===== config.mk =====
export PLATFORM = ihp-sg13g2
export DESIGN_NAME = order_gateway
export DESIGN_NICKNAME = d
export VERILOG_FILES = /design/src/rtl/fxp_pkg.sv /design/src/rtl/order_qty_calc.sv /design/src/rtl/order_gateway.sv
export SDC_FILE = /design/constraint.sdc
export NUM_CORES = 1
export LEC_CHECK = 0
export ABC_AREA = 1
export BUFFER_PORTS_ARGS = -buffer_cell sg13g2_buf_1
export CAP_MARGIN = 20
export CORE_ASPECT_RATIO = 1.25
export CORE_MARGIN = 20
export CORE_UTILIZATION = 51
export CTS_CLUSTER_DIAMETER = 120
export DETAILED_ROUTE_END_ITERATION = 10
export PLACE_DENSITY_LB_ADDON = 0.2
export RECOVER_POWER = 50
export REMOVE_ABC_BUFFERS = 1
export SETUP_SLACK_MARGIN = 0.05
export SLEW_MARGIN = 20
export SYNTH_ARGS = -nofsm -noshare
export SYNTH_HDL_FRONTEND = slang
export SYNTH_SLANG_ARGS = --single-unit

===== constraint.sdc =====
create_clock -name clk -period 1.9 [get_ports clk]
set_clock_uncertainty 0.1 [all_clocks]
set_input_delay 0.38 -clock clk [delete_from_list [all_inputs] [get_ports clk]]
set_output_delay 0.38 -clock clk [all_outputs]
set_load 0.01 [all_outputs]

===== src/rtl/fxp_pkg.sv =====
// Shared fixed-point trading types: order side, gateway state and order field widths.
package fxp_pkg;

   localparam int unsigned ORD_QTY_W = 16;
   localparam int unsigned ORD_SEQ_W = 16;

   typedef enum logic {
      BUY  = 1'b0,
      SELL = 1'b1
   } order_side_e;

   typedef enum logic [1:0] {
      GW_IDLE,
      GW_ISSUE,
      GW_COOLDOWN,
      GW_HALTED
   } gw_state_e;

endpackage


===== src/rtl/order_qty_calc.sv =====
// Lot quantity from a Q16.16 signal: |signal| >> QTY_SHIFT, clipped to the qty width.
module order_qty_calc
   import fxp_pkg::*;
#(
   parameter int unsigned QTY_SHIFT = 8
) (
   input  logic [31:0]          signal_in,
   output logic [ORD_QTY_W-1:0] qty
);

   logic [32:0] sig_ext;
   logic [32:0] mag;
   logic [32:0] shifted;

   // 33-bit magnitude so that -2^31 does not overflow back to negative
   always_comb begin
      sig_ext = {signal_in[31], signal_in};
      mag     = sig_ext[32] ? (33'd0 - sig_ext) : sig_ext;
      shifted = mag >> QTY_SHIFT;
      qty     = (|shifted[32:ORD_QTY_W]) ? '1 : shifted[ORD_QTY_W-1:0];
   end

endmodule


===== src/rtl/order_gateway.sv =====
// Turns qualifying decision beats into buy/sell orders, with post-order cooldown and latched kill halt.
module order_gateway
   import fxp_pkg::*;
#(
   parameter logic signed [31:0] BUY_THRESH  = 32'sh0000_8000,
   parameter logic signed [31:0] SELL_THRESH = -32'sh0000_8000,
   parameter int unsigned        QTY_SHIFT   = 8,
   parameter int unsigned        COOLDOWN    = 4
) (
   input  logic                 clk,
   input  logic                 rst,
   input  logic                 in_valid,
   output logic                 in_ready,
   input  logic [31:0]          signal_in,
   input  logic                 allow_trade_in,
   input  logic                 kill_switch_in,
   output logic                 ord_valid,
   input  logic                 ord_ready,
   output logic                 ord_side,
   output logic [ORD_QTY_W-1:0] ord_qty,
   output logic [ORD_SEQ_W-1:0] ord_seq,
   input  logic                 halt_clear,
   output logic                 halted,
   output logic [15:0]          drop_count
);

   gw_state_e             state, state_nx;
   order_side_e           side_q;
   logic [15:0]           cd_cnt;
   logic [ORD_QTY_W-1:0]  qty_calc;
   logic                  accept;
   logic                  is_buy;
   logic                  is_sell;
   logic                  dropping;

   order_qty_calc #(
      .QTY_SHIFT(QTY_SHIFT)
   ) u_qty (
      .signal_in(signal_in),
      .qty      (qty_calc)
   );

   assign is_buy  = $signed(signal_in) >= BUY_THRESH;
   assign is_sell = $signed(signal_in) <= SELL_THRESH;

   always_comb begin
      state_nx  = state;
      in_ready  = !rst && (state != GW_ISSUE);
      accept    = in_valid && in_ready;
      ord_valid = (state == GW_ISSUE);
      halted    = (state == GW_HALTED);
      dropping  = accept && ((state == GW_COOLDOWN) || (state == GW_HALTED));
      case (state)
         GW_IDLE: begin
            if (accept) begin
               if (kill_switch_in)
                  state_nx = GW_HALTED;
               else if (allow_trade_in && (is_buy || is_sell))
                  state_nx = GW_ISSUE;
            end
         end
         GW_ISSUE: begin
            if (ord_ready)
               state_nx = (COOLDOWN == 0) ? GW_IDLE : GW_COOLDOWN;
         end
         GW_COOLDOWN: begin
            if (accept && kill_switch_in)
               state_nx = GW_HALTED;
            else if (cd_cnt <= 16'd1)
               state_nx = GW_IDLE;
         end
         GW_HALTED: begin
            if (halt_clear && !(accept && kill_switch_in))
               state_nx = GW_IDLE;
         end
         default: state_nx = GW_IDLE;
      endcase
   end

   always_ff @(posedge clk) begin
      if (rst) begin
         state      <= GW_IDLE;
         side_q     <= BUY;
         ord_qty    <= '0;
         ord_seq    <= '0;
         drop_count <= '0;
         cd_cnt     <= '0;
      end else begin
         state <= state_nx;
         if ((state == GW_IDLE) && (state_nx == GW_ISSUE)) begin
            side_q  <= is_buy ? BUY : SELL;
            ord_qty <= qty_calc;
         end
         if ((state == GW_ISSUE) && ord_ready) begin
            ord_seq <= ord_seq + 16'd1;
            cd_cnt  <= 16'(COOLDOWN);
         end else if ((state == GW_COOLDOWN) && (cd_cnt != '0)) begin
            cd_cnt <= cd_cnt - 16'd1;
         end
         if (dropping && (drop_count != '1))
            drop_count <= drop_count + 16'd1;
      end
   end

   assign ord_side = side_q;

endmodule

Word-level counts from Yosys, hierarchy flattened. Index checks and enable logic that the tools add are counted.

Input port bits: 39. Output and inout port bits: 52. Register bits: 67.

$add $sub $neg: 4. Reductions and logical operators: 19. Equal/unequal tests: 6. Order comparisons: 3. Multiplexer cells: 13.

Operators by type and width (number): 2-to-1 mux 33 bit (1); subtractor 1 x 32 -> 33 bit (first input constant) (1); adder 16 x 1 -> 16 bit (second input constant) (2); greater-or-equal comparator 32 x 17 -> 1 bit (second input constant) (1); <= comparator 32 x 16 -> 1 bit (second input constant) (1); <= comparator 16 x 1 -> 1 bit (second input constant) (1); 2-to-1 mux 16 bit (1); inequality test 16 bit (second input constant) (1); nonzero test 16 bit (1); subtractor 16 x 1 -> 16 bit (second input constant) (1); 2-to-1 mux 2 bit (7); logical AND 1 bit (10); OR reduction 9 bit (1); case mux 2 bit (4 select lines) (1); 2-to-1 mux 3 bit (2); equality test 2 x 1 -> 1 bit (second input constant) (2); equality test 2 bit (second input constant) (2); logical NOT 1 bit (2); logical NOT 2 bit (1); logical OR 1 bit (2); inequality test 2 x 1 -> 1 bit (second input constant) (1); nonzero test 2 bit (1); OR reduction 2 bit (1); 2-to-1 mux 1 bit (1).

Logic depth before layout (Yosys ltp). Gate-level depths: netlist of the first run.

Word-level depth: 10. Mapped depth: 17.

Modules after synthesis. Synthesis of the first run repeated with hierarchy kept, for this count alone.

Cells, all modules: 545. Area, all modules: 7489.8 µm².

Modules (own cells, without submodules): order_gateway (cells each 412, times used 1, area each 6221.5 µm², sequential area each 3282.2 µm²); order_qty_calc (cells each 133, times used 1, area each 1268.3 µm², sequential area each 0.0 µm²).

Worst setup path after synthesis of the first run. Ideal clock, no wire load.

Path kind: input port to flip-flop. From: input port signal_in[2]. To: register ord_qty[10]. Setup slack: -0.022 ns. Required time: 1.679 ns. Arrival time: 1.701 ns. Path buffers: 1. Stages: 15. Setup time: 0.121 ns. Cells stage by stage: nor2_1 > nand2_1 > nor3_1 > nand2_1 > nor2_2 > inv_1 > nor2_2 > nand2_1 > nand2_1 > nand2b_1 > xnor2_1 > nand2_1 > buf_2 > nor3_1 > nor2_1.

Word-level cells in the longest chain between the ends: 9. Elaborated cells on any way between the ends: 14.

RTL lines: from (decl) (RTL line order_gateway.sv:14) `input logic [31:0] signal_in,`; greater-or-equal comparator 32 x 17 -> 1 bit / <= comparator 32 x 16 -> 1 bit (equally long branches) (RTL line order_gateway.sv:43, order_gateway.sv:44); logical OR 1 bit (RTL line order_gateway.sv:58) `else if (allow_trade_in && (is_buy || is_sell))`; logical AND 1 bit (RTL line order_gateway.sv:58); 2-to-1 mux 2 bit (RTL line order_gateway.sv:58); 2-to-1 mux 2 bit (RTL line order_gateway.sv:56) `if (kill_switch_in)`; 2-to-1 mux 2 bit (RTL line order_gateway.sv:55) `if (accept) begin`; case mux 2 bit (4 select lines) (RTL line order_gateway.sv:53) `case (state)`; equality test 2 x 1 -> 1 bit (RTL line order_gateway.sv:90) `if ((state == GW_IDLE) && (state_nx == GW_ISSUE)) begin`; logical AND 1 bit (RTL line order_gateway.sv:90); to (signal assigned) (RTL line order_gateway.sv:92) `ord_qty <= qty_calc;`; to (decl) (RTL line order_gateway.sv:20) `output logic [ORD_QTY_W-1:0] ord_qty,`.

Several ways; a longest one is shown, not always the timed one. A chain may end at the register's enable or synchronous reset.

Worst setup path after layout of the first run.
From: register state[1]. To: register ord_seq[15].

Word-level cells in the longest chain between the ends: 2.

RTL lines: from (decl) (RTL line order_gateway.sv:27) `gw_state_e state, state_nx;`; from (signal assigned) (RTL line order_gateway.sv:89) `state <= state_nx;`; equality test 2 x 1 -> 1 bit (RTL line order_gateway.sv:94) `if ((state == GW_ISSUE) && ord_ready) begin`; logical AND 1 bit (RTL line order_gateway.sv:94); to (signal assigned) (RTL line order_gateway.sv:95) `ord_seq <= ord_seq + 16'd1;`; to (decl) (RTL line order_gateway.sv:21) `output logic [ORD_SEQ_W-1:0] ord_seq,`.

No other way between the ends.

==> results.cfg, run 1 <==
[grt]
track_usage_pct = 8.45
antenna_found_initial = 0
overflow = 0
grt_pass1_vias = 4080
grt_max_degree = 17
grt_pass1_wl_mm = 25.0

[clock_tree]
ctsHtreeMaxLevel = 4
clock_path_buffers = 2
cts_root_buffer = buf_4
clk_pin_slew_ns = 0.03
insertion_delay_ns = 0.33
cts_buffers = 17
cts_sinks = 67
cts_tree = built
postCtsHoldBufs = 0

[placement]
hpwl_mm = 12.7
place_ws_ns = -0.122
numPortBuffers = 90
dp_cells = 745
gp_congestion = 0.571

[yosys]
synth.distinct_cells = 30
yosysWarnings = 1
yosysTopAreaCell = dfrbpq_1
syn_area_um2 = 7400
syn_area_per_cell_um2 = 13.7
synth_ff_type = dfrbpq_1
synth.yosys.seq_area_share_pct = 44.3
synth_cells = 540
synthTopCellsByArea = dfrbpq_1, nand2_1, nor2_1
yosys.area.top_type_share_pct = 44.3
ys_seq_elements = 67

[critical_path]
criticalPathCategory = register to register
start_kind = register
required_ns = 2.01
r2r_slack_ns = 0.08
critPathMaxStageDelay_ns = 0.20
cpMaxStageDelayCell = dfrbpq_1
timing.critical_path.buf_inv = 2
crit_end = ord_seq[15]$_SDFFE_PP0P_
critical_path_peak_fanout = 5
crit_arrival_ns = 1.93
r2r-end = ord_seq[15]$_SDFFE_PP0P_
r2r-start = state[1]$_SDFF_PP0_
crit_top_cell = nor3_2
r2r_cells = 11
startpoint = state[1]$_SDFF_PP0_
crit_chain = inv_2 > nand3_1 > nor3_2 > nand4_1 > buf_2 > nor3_2 > nand4_1 > nor3_2 > nand3_1 > nor2b_2 > nor2_2
crit_family = simple AND/OR/NAND/NOR gates
cp.depth = 11
critPathCaptureType = register

[cells_and_area]
final_nets = 828
multi_input_area_um2 = 3670
regArea_um2 = 3290
diodes = 0
nFillCells = 710
drive_above_1_share_pct = 11.3
final_cells = 800
area.growth.synth_to_final_pct = 30.9

[timing]
maxSlewHeadroom_pct = 90.0
drv_slew = 0
setup_viol = 0
fmax_mhz = 550
hold_violations = 0
drv_fanout = 1
min_period_ns = 1.82
postLayoutSetupSlackWorst_ns = 0.0808
rsz0062_at_grt = true
whs_ns = 0.204
finalCritPeriodShare_pct = 95.7
max_slew.worst_pin.slew_ns = 0.250

[die]
num_rows = 34
dieWidth_um = 148
dieArea_um2 = 25800
coreArea_um2 = 13800
well_tap_count = 0
ios = 91
initial_core_util_pct = 53.6
die_y_um = 175

[drt]
finalWirelength_mm = 16.0
num_vias = 4094
via_per_inst = 5.12
wl_per_cell_um = 19.9
drtAntennaViolNets = 0
drt_iter0_drc = 163
drc = 0
drt_first_pass_iters = 4

[min_path]
hp-class = register to register
hold_start = cd_cnt[5]$_SDFFE_PP0P_

[power_and_ir_drop]
pwr-share-clk_pct = 31.2
p_per_area_nw_per_um2 = 354
seqPwrFrac_pct = 58.3
p_comb_share_pct = 10.4
p_switching_uw = 650
ir_worst_vdd_uv = 4350
swShare_pct = 18.9
internal_power_mw = 2.78
p_leak_nw = 299

[status]
violations = max-fanout violations
status = finished with violations

[flow_run]
max_cap_viol_count = 0
## layout make-up
cell class	instances	area share, %
multi-input combinational	398	37.8
clock inverter	13	0.730
sequential	67	33.9
tie	67	5.02
clock buffer	17	4.04
inverter	53	3.15
timing repair buffer	185	15.3
## Yosys cell counts (all sizes together), types with 5 or more instances
master  count
buf        21
nor2       90
nand2b     11
nor3       44
inv        53
o21ai      25
nand4      11
nor2b       7
a21oi      35
nand2      95
dfrbpq     67
nand3      39
xnor2      21
and2        5
## timing repair
| action | CTS | global route |
|---|---|---|
| resized for setup | 2 | 26 |
| gates cloned | 0 | 0 |
| setup buffers | 1 | 24 |
| setup endpoints to repair | 19 | 31 |
| pin swaps | 1 | 14 |
## power by group through the flow
stage               clock [mW]  combinational, mW  sequential, mW
floorplan                    0              0.191            2.02
global route              1.15              0.400            2.01
detailed placement           0              0.327            2.02
finish                    1.07              0.358            2.00
CTS                       1.09              0.330            2.00
global placement             0              0.318            2.02
## routing by layer
| metal | share of wire, % | wire, um | GRT usage, % |
|---|---|---|---|
| Metal5 | 0 | 0 | 0 |
| Metal4 | 2.6 | 420 | 0.107 |
| Metal3 | 38 | 6130 | 11.8 |
| Metal2 | 59 | 9400 | 23.2 |
## tightest hold or removal path, delay by kind of cell (launching register included)
| family | cells | cell delay (ns) |
|---|---|---|
| AO/OA/AOI/OAI | 1 | 0.05 |
| flip-flops | 1 | 0.18 |
| AND/OR/NAND/NOR | 1 | 0.04 |
## state kept, by name, summed over array words and instances, names as in the netlist
signal	count
cd_cnt	16
drop_count	16
ord_qty	16
ord_seq	16
state	2
ord_side	1
## cell usage in the layout (no fill, tap or decap), drive strengths merged
cell type / netlist / layout
nand2b: 11 / 11
a22oi: 2 / 2
nor4: 3 / 3
tiehi: 1 / 67
nor3: 44 / 44
nand3: 39 / 39
inv: 53 / 66
nand2: 95 / 95
a21oi: 35 / 35
a21o: 4 / 4
xnor2: 21 / 21
nor2b: 7 / 7
dfrbpq: 67 / 67
buf: 21 / 202
nand4: 11 / 11
or2: 2 / 2
nor2: 90 / 90
and2: 5 / 5
nand3b: 1 / 1
o21ai: 25 / 25
xor2: 3 / 3
## worst min path at each step
stage,slack (ns),cells past startpoint,to
global placement,0.19,2,cd_cnt[15]$_SDFFE_PP0P_
detailed placement,0.19,2,cd_cnt[5]$_SDFFE_PP0P_
finish,0.20,2,cd_cnt[5]$_SDFFE_PP0P_
global route,0.21,2,cd_cnt[5]$_SDFFE_PP0P_
floorplan,0.17,2,cd_cnt[15]$_SDFFE_PP0P_
CTS,0.20,2,cd_cnt[5]$_SDFFE_PP0P_
## stage by stage
stage	TNS [ns]	utilization, %	area (um^2)	power, mW
2_1_floorplan	-10.30	-	7670	2.21
3_3_place_gp	-0.907	64.6	8920	2.34
3_5_place_dp	-1.49	64.6	8920	2.35
4_1_cts	0	68.0	9400	3.42
5_1_grt	-0.0843	70.1	9690	3.56
6_report	0	70.1	9690	3.44
## cell families (layout without fill, tap and decap cells)
kind of cell	after synthesis	count (layout)	synth area share, %
XOR/XNOR	24	24	4.71
other	1	67	0.0980
AND/OR/NAND/NOR	308	308	35.3
AO/OA/AOI/OAI	66	66	8.63
buffers and inverters	74	268	6.91
flip-flops	67	67	44.3
(Power assumes the default switching activity.)
==> inputs of run 2 (changes only) <==
--- a/config.mk
+++ b/config.mk
@@ -8,8 +8,8 @@
 export ABC_AREA = 1
 export BUFFER_PORTS_ARGS = -buffer_cell sg13g2_buf_1
 export CAP_MARGIN = 20
-export CORE_ASPECT_RATIO = 1.25
-export CORE_MARGIN = 20
+export CORE_ASPECT_RATIO = 0.7
+export CORE_MARGIN = 17
 export CORE_UTILIZATION = 51
 export CTS_CLUSTER_DIAMETER = 120
 export DETAILED_ROUTE_END_ITERATION = 10
==> run 2 against run 1 <==
  * The flow still finishes with violations (max-fanout violations)
  * Critical path depth increased by 3
  * Final cell count increased by 0.25%
  * Register-to-register slack got worse by 0.03 ns
  * Die area decreased by 7.0%
  * Routed wire length increased by 0.78%
  * Non-clock buffer count increased by 2
  * Largest cell class unchanged
==> results.cfg, run 2 (synthesized netlist as in run 1, its figures left out) <==
[critical_path]
critPathCaptureType = register
start_kind = register
required_ns = 1.97
criticalPathCategory = register to register
r2r_slack_ns = 0.06
crit_chain = inv_2 > nor3_2 > nand4_1 > buf_2 > nor3_2 > nand4_1 > nor3_2 > nand3_1 > buf_2 > buf_1 > buf_1 > nand3_1 > nand2_1 > nor2_2
critical_path_peak_fanout = 4
cpMaxStageDelayCell = dfrbpq_1
crit_arrival_ns = 1.91
critPathMaxStageDelay_ns = 0.22
crit_top_cell = nor3_2

[status]
status = finished with violations
violations = max-fanout violations

[drt]
wl_per_cell_um = 20.1
via_per_inst = 5.21
drt_iter0_drc = 291
drtAntennaViolNets = 0
drt_first_pass_iters = 5
wl_metal4_um = 816
wl_metal2_mm = 9.09
route.metal3.wl_mm = 6.18
num_vias = 4175
drc = 0
finalWirelength_mm = 16.1

[clock_tree]
postCtsHoldBufs = 0
insertion_delay_ns = 0.29
cts_tree = built
cts_buffers = 17
cts_root_buffer = buf_8
clock_path_buffers = 2
clk_pin_slew_ns = 0.03
ctsHtreeMaxLevel = 4
cts_sinks = 67

[power_and_ir_drop]
internal_power_mw = 3.41
seqPwrFrac_pct = 48.1
total_power_mw = 4.17
p_leak_nw = 301
ir_worst_vdd_uv = 9880
p_per_area_nw_per_um2 = 414
p_switching_uw = 760
p_comb_share_pct = 8.8
swShare_pct = 18.2
pwr-share-clk_pct = 43.1

[cells_and_area]
final_common_cell = buf_1
drive_above_1_share_pct = 11.5
final_nets = 830
area.growth.synth_to_final_pct = 36.1
diodes = 0
final_cell_mix = buf_1, nand2_1, nor2_1, tiehi, dfrbpq_1

[grt]
overflow = 0
grt_pass1_vias = 4269
antenna_found_initial = 0
track_usage_pct = 9.24
grt_pass1_wl_mm = 26.0
grt_max_degree = 17

[timing]
drv_fanout = 1
maxSlewHeadroom_pct = 87.4
setup_viol = 0
max_slew.worst_pin.slew_ns = 0.315
hold_violations = 0
rsz0062_at_grt = true
finalCritPeriodShare_pct = 97.1
drv_slew = 0
min_period_ns = 1.84
whs_ns = 0.200
fmax_mhz = 542

[placement]
gp_congestion = 0.527
numPortBuffers = 90
hpwl_mm = 12.6

[die]
dieArea_um2 = 24000
dieWidth_um = 178
ios = 91
well_tap_count = 0
die_y_um = 135
coreArea_um2 = 14100
num_rows = 26
initial_core_util_pct = 52.5

[min_path]
hp-class = register to register

[flow_run]
max_cap_viol_count = 0
run 2: timing repair:
item,CTS,global route
gates resized for setup,3,28
pin swaps,0,12
endpoints found under the setup margin,8,27
setup buffers,0,20
run 2: routing by layer:
layer,GRT usage [%],up-vias,part of all wire [%]
Metal1,-,2257,-
Metal2,24.8,1786,57
Metal3,13.2,132,38
Metal4,0.422,0,5.1
Metal5,0,-,0
run 2: stage by stage:
step	cell area, um^2	setup WS (ns)	TNS (ns)	utilization, %	cells
final	10100	0.0556	0	71.4	802
after global routing	10100	-0.0599	-0.130	71.4	802
after CTS	9800	0.0823	0	69.5	782
after detailed placement	8960	-0.174	-2.48	63.5	752
after global placement	8960	-0.119	-1.22	63.5	752
after floorplan	7670	-0.500	-10.30	-	585
run 2: final cells by class:
cell class	count	area, um^2
fillers	717	4030
multi-input cells	398	3700
repair buffers	187	1480
clock inverters	13	70.8
clock buffers	17	749
flip-flops and latches	67	3280
inverters	53	305
tie cells	67	486
run 2: path summary, 6_finish.rpt:
kind                                            startpoint  depth (start not counted)                          to
worst min-delay path                cd_cnt[6]$_SDFFE_PP0P_                          2      cd_cnt[6]$_SDFFE_PP0P_
worst min register to register      cd_cnt[6]$_SDFFE_PP0P_                          2      cd_cnt[6]$_SDFFE_PP0P_
worst max register to register  drop_count[2]$_SDFFE_PP0P_                         14  drop_count[9]$_SDFFE_PP0P_
worst max-delay path            drop_count[2]$_SDFFE_PP0P_                         14  drop_count[9]$_SDFFE_PP0P_
run 2: worst max-delay path: cells and delay by family (launching register included):
kind	cells	cell delay [ns]
buffers and inverters	5	0.48
AND/OR/NAND/NOR	9	0.91
flip-flops	1	0.22
run 2: power groups by stage:
| stage | registers [mW] | clock network, mW | logic [mW] |
|---|---|---|---|
| finish | 2.01 | 1.80 | 0.367 |
| floorplan | 2.02 | 0 | 0.191 |
| CTS | 2.01 | 1.82 | 0.337 |
| global route | 2.01 | 1.89 | 0.415 |
| global placement | 2.02 | 0 | 0.319 |
| detailed placement | 2.02 | 0 | 0.331 |
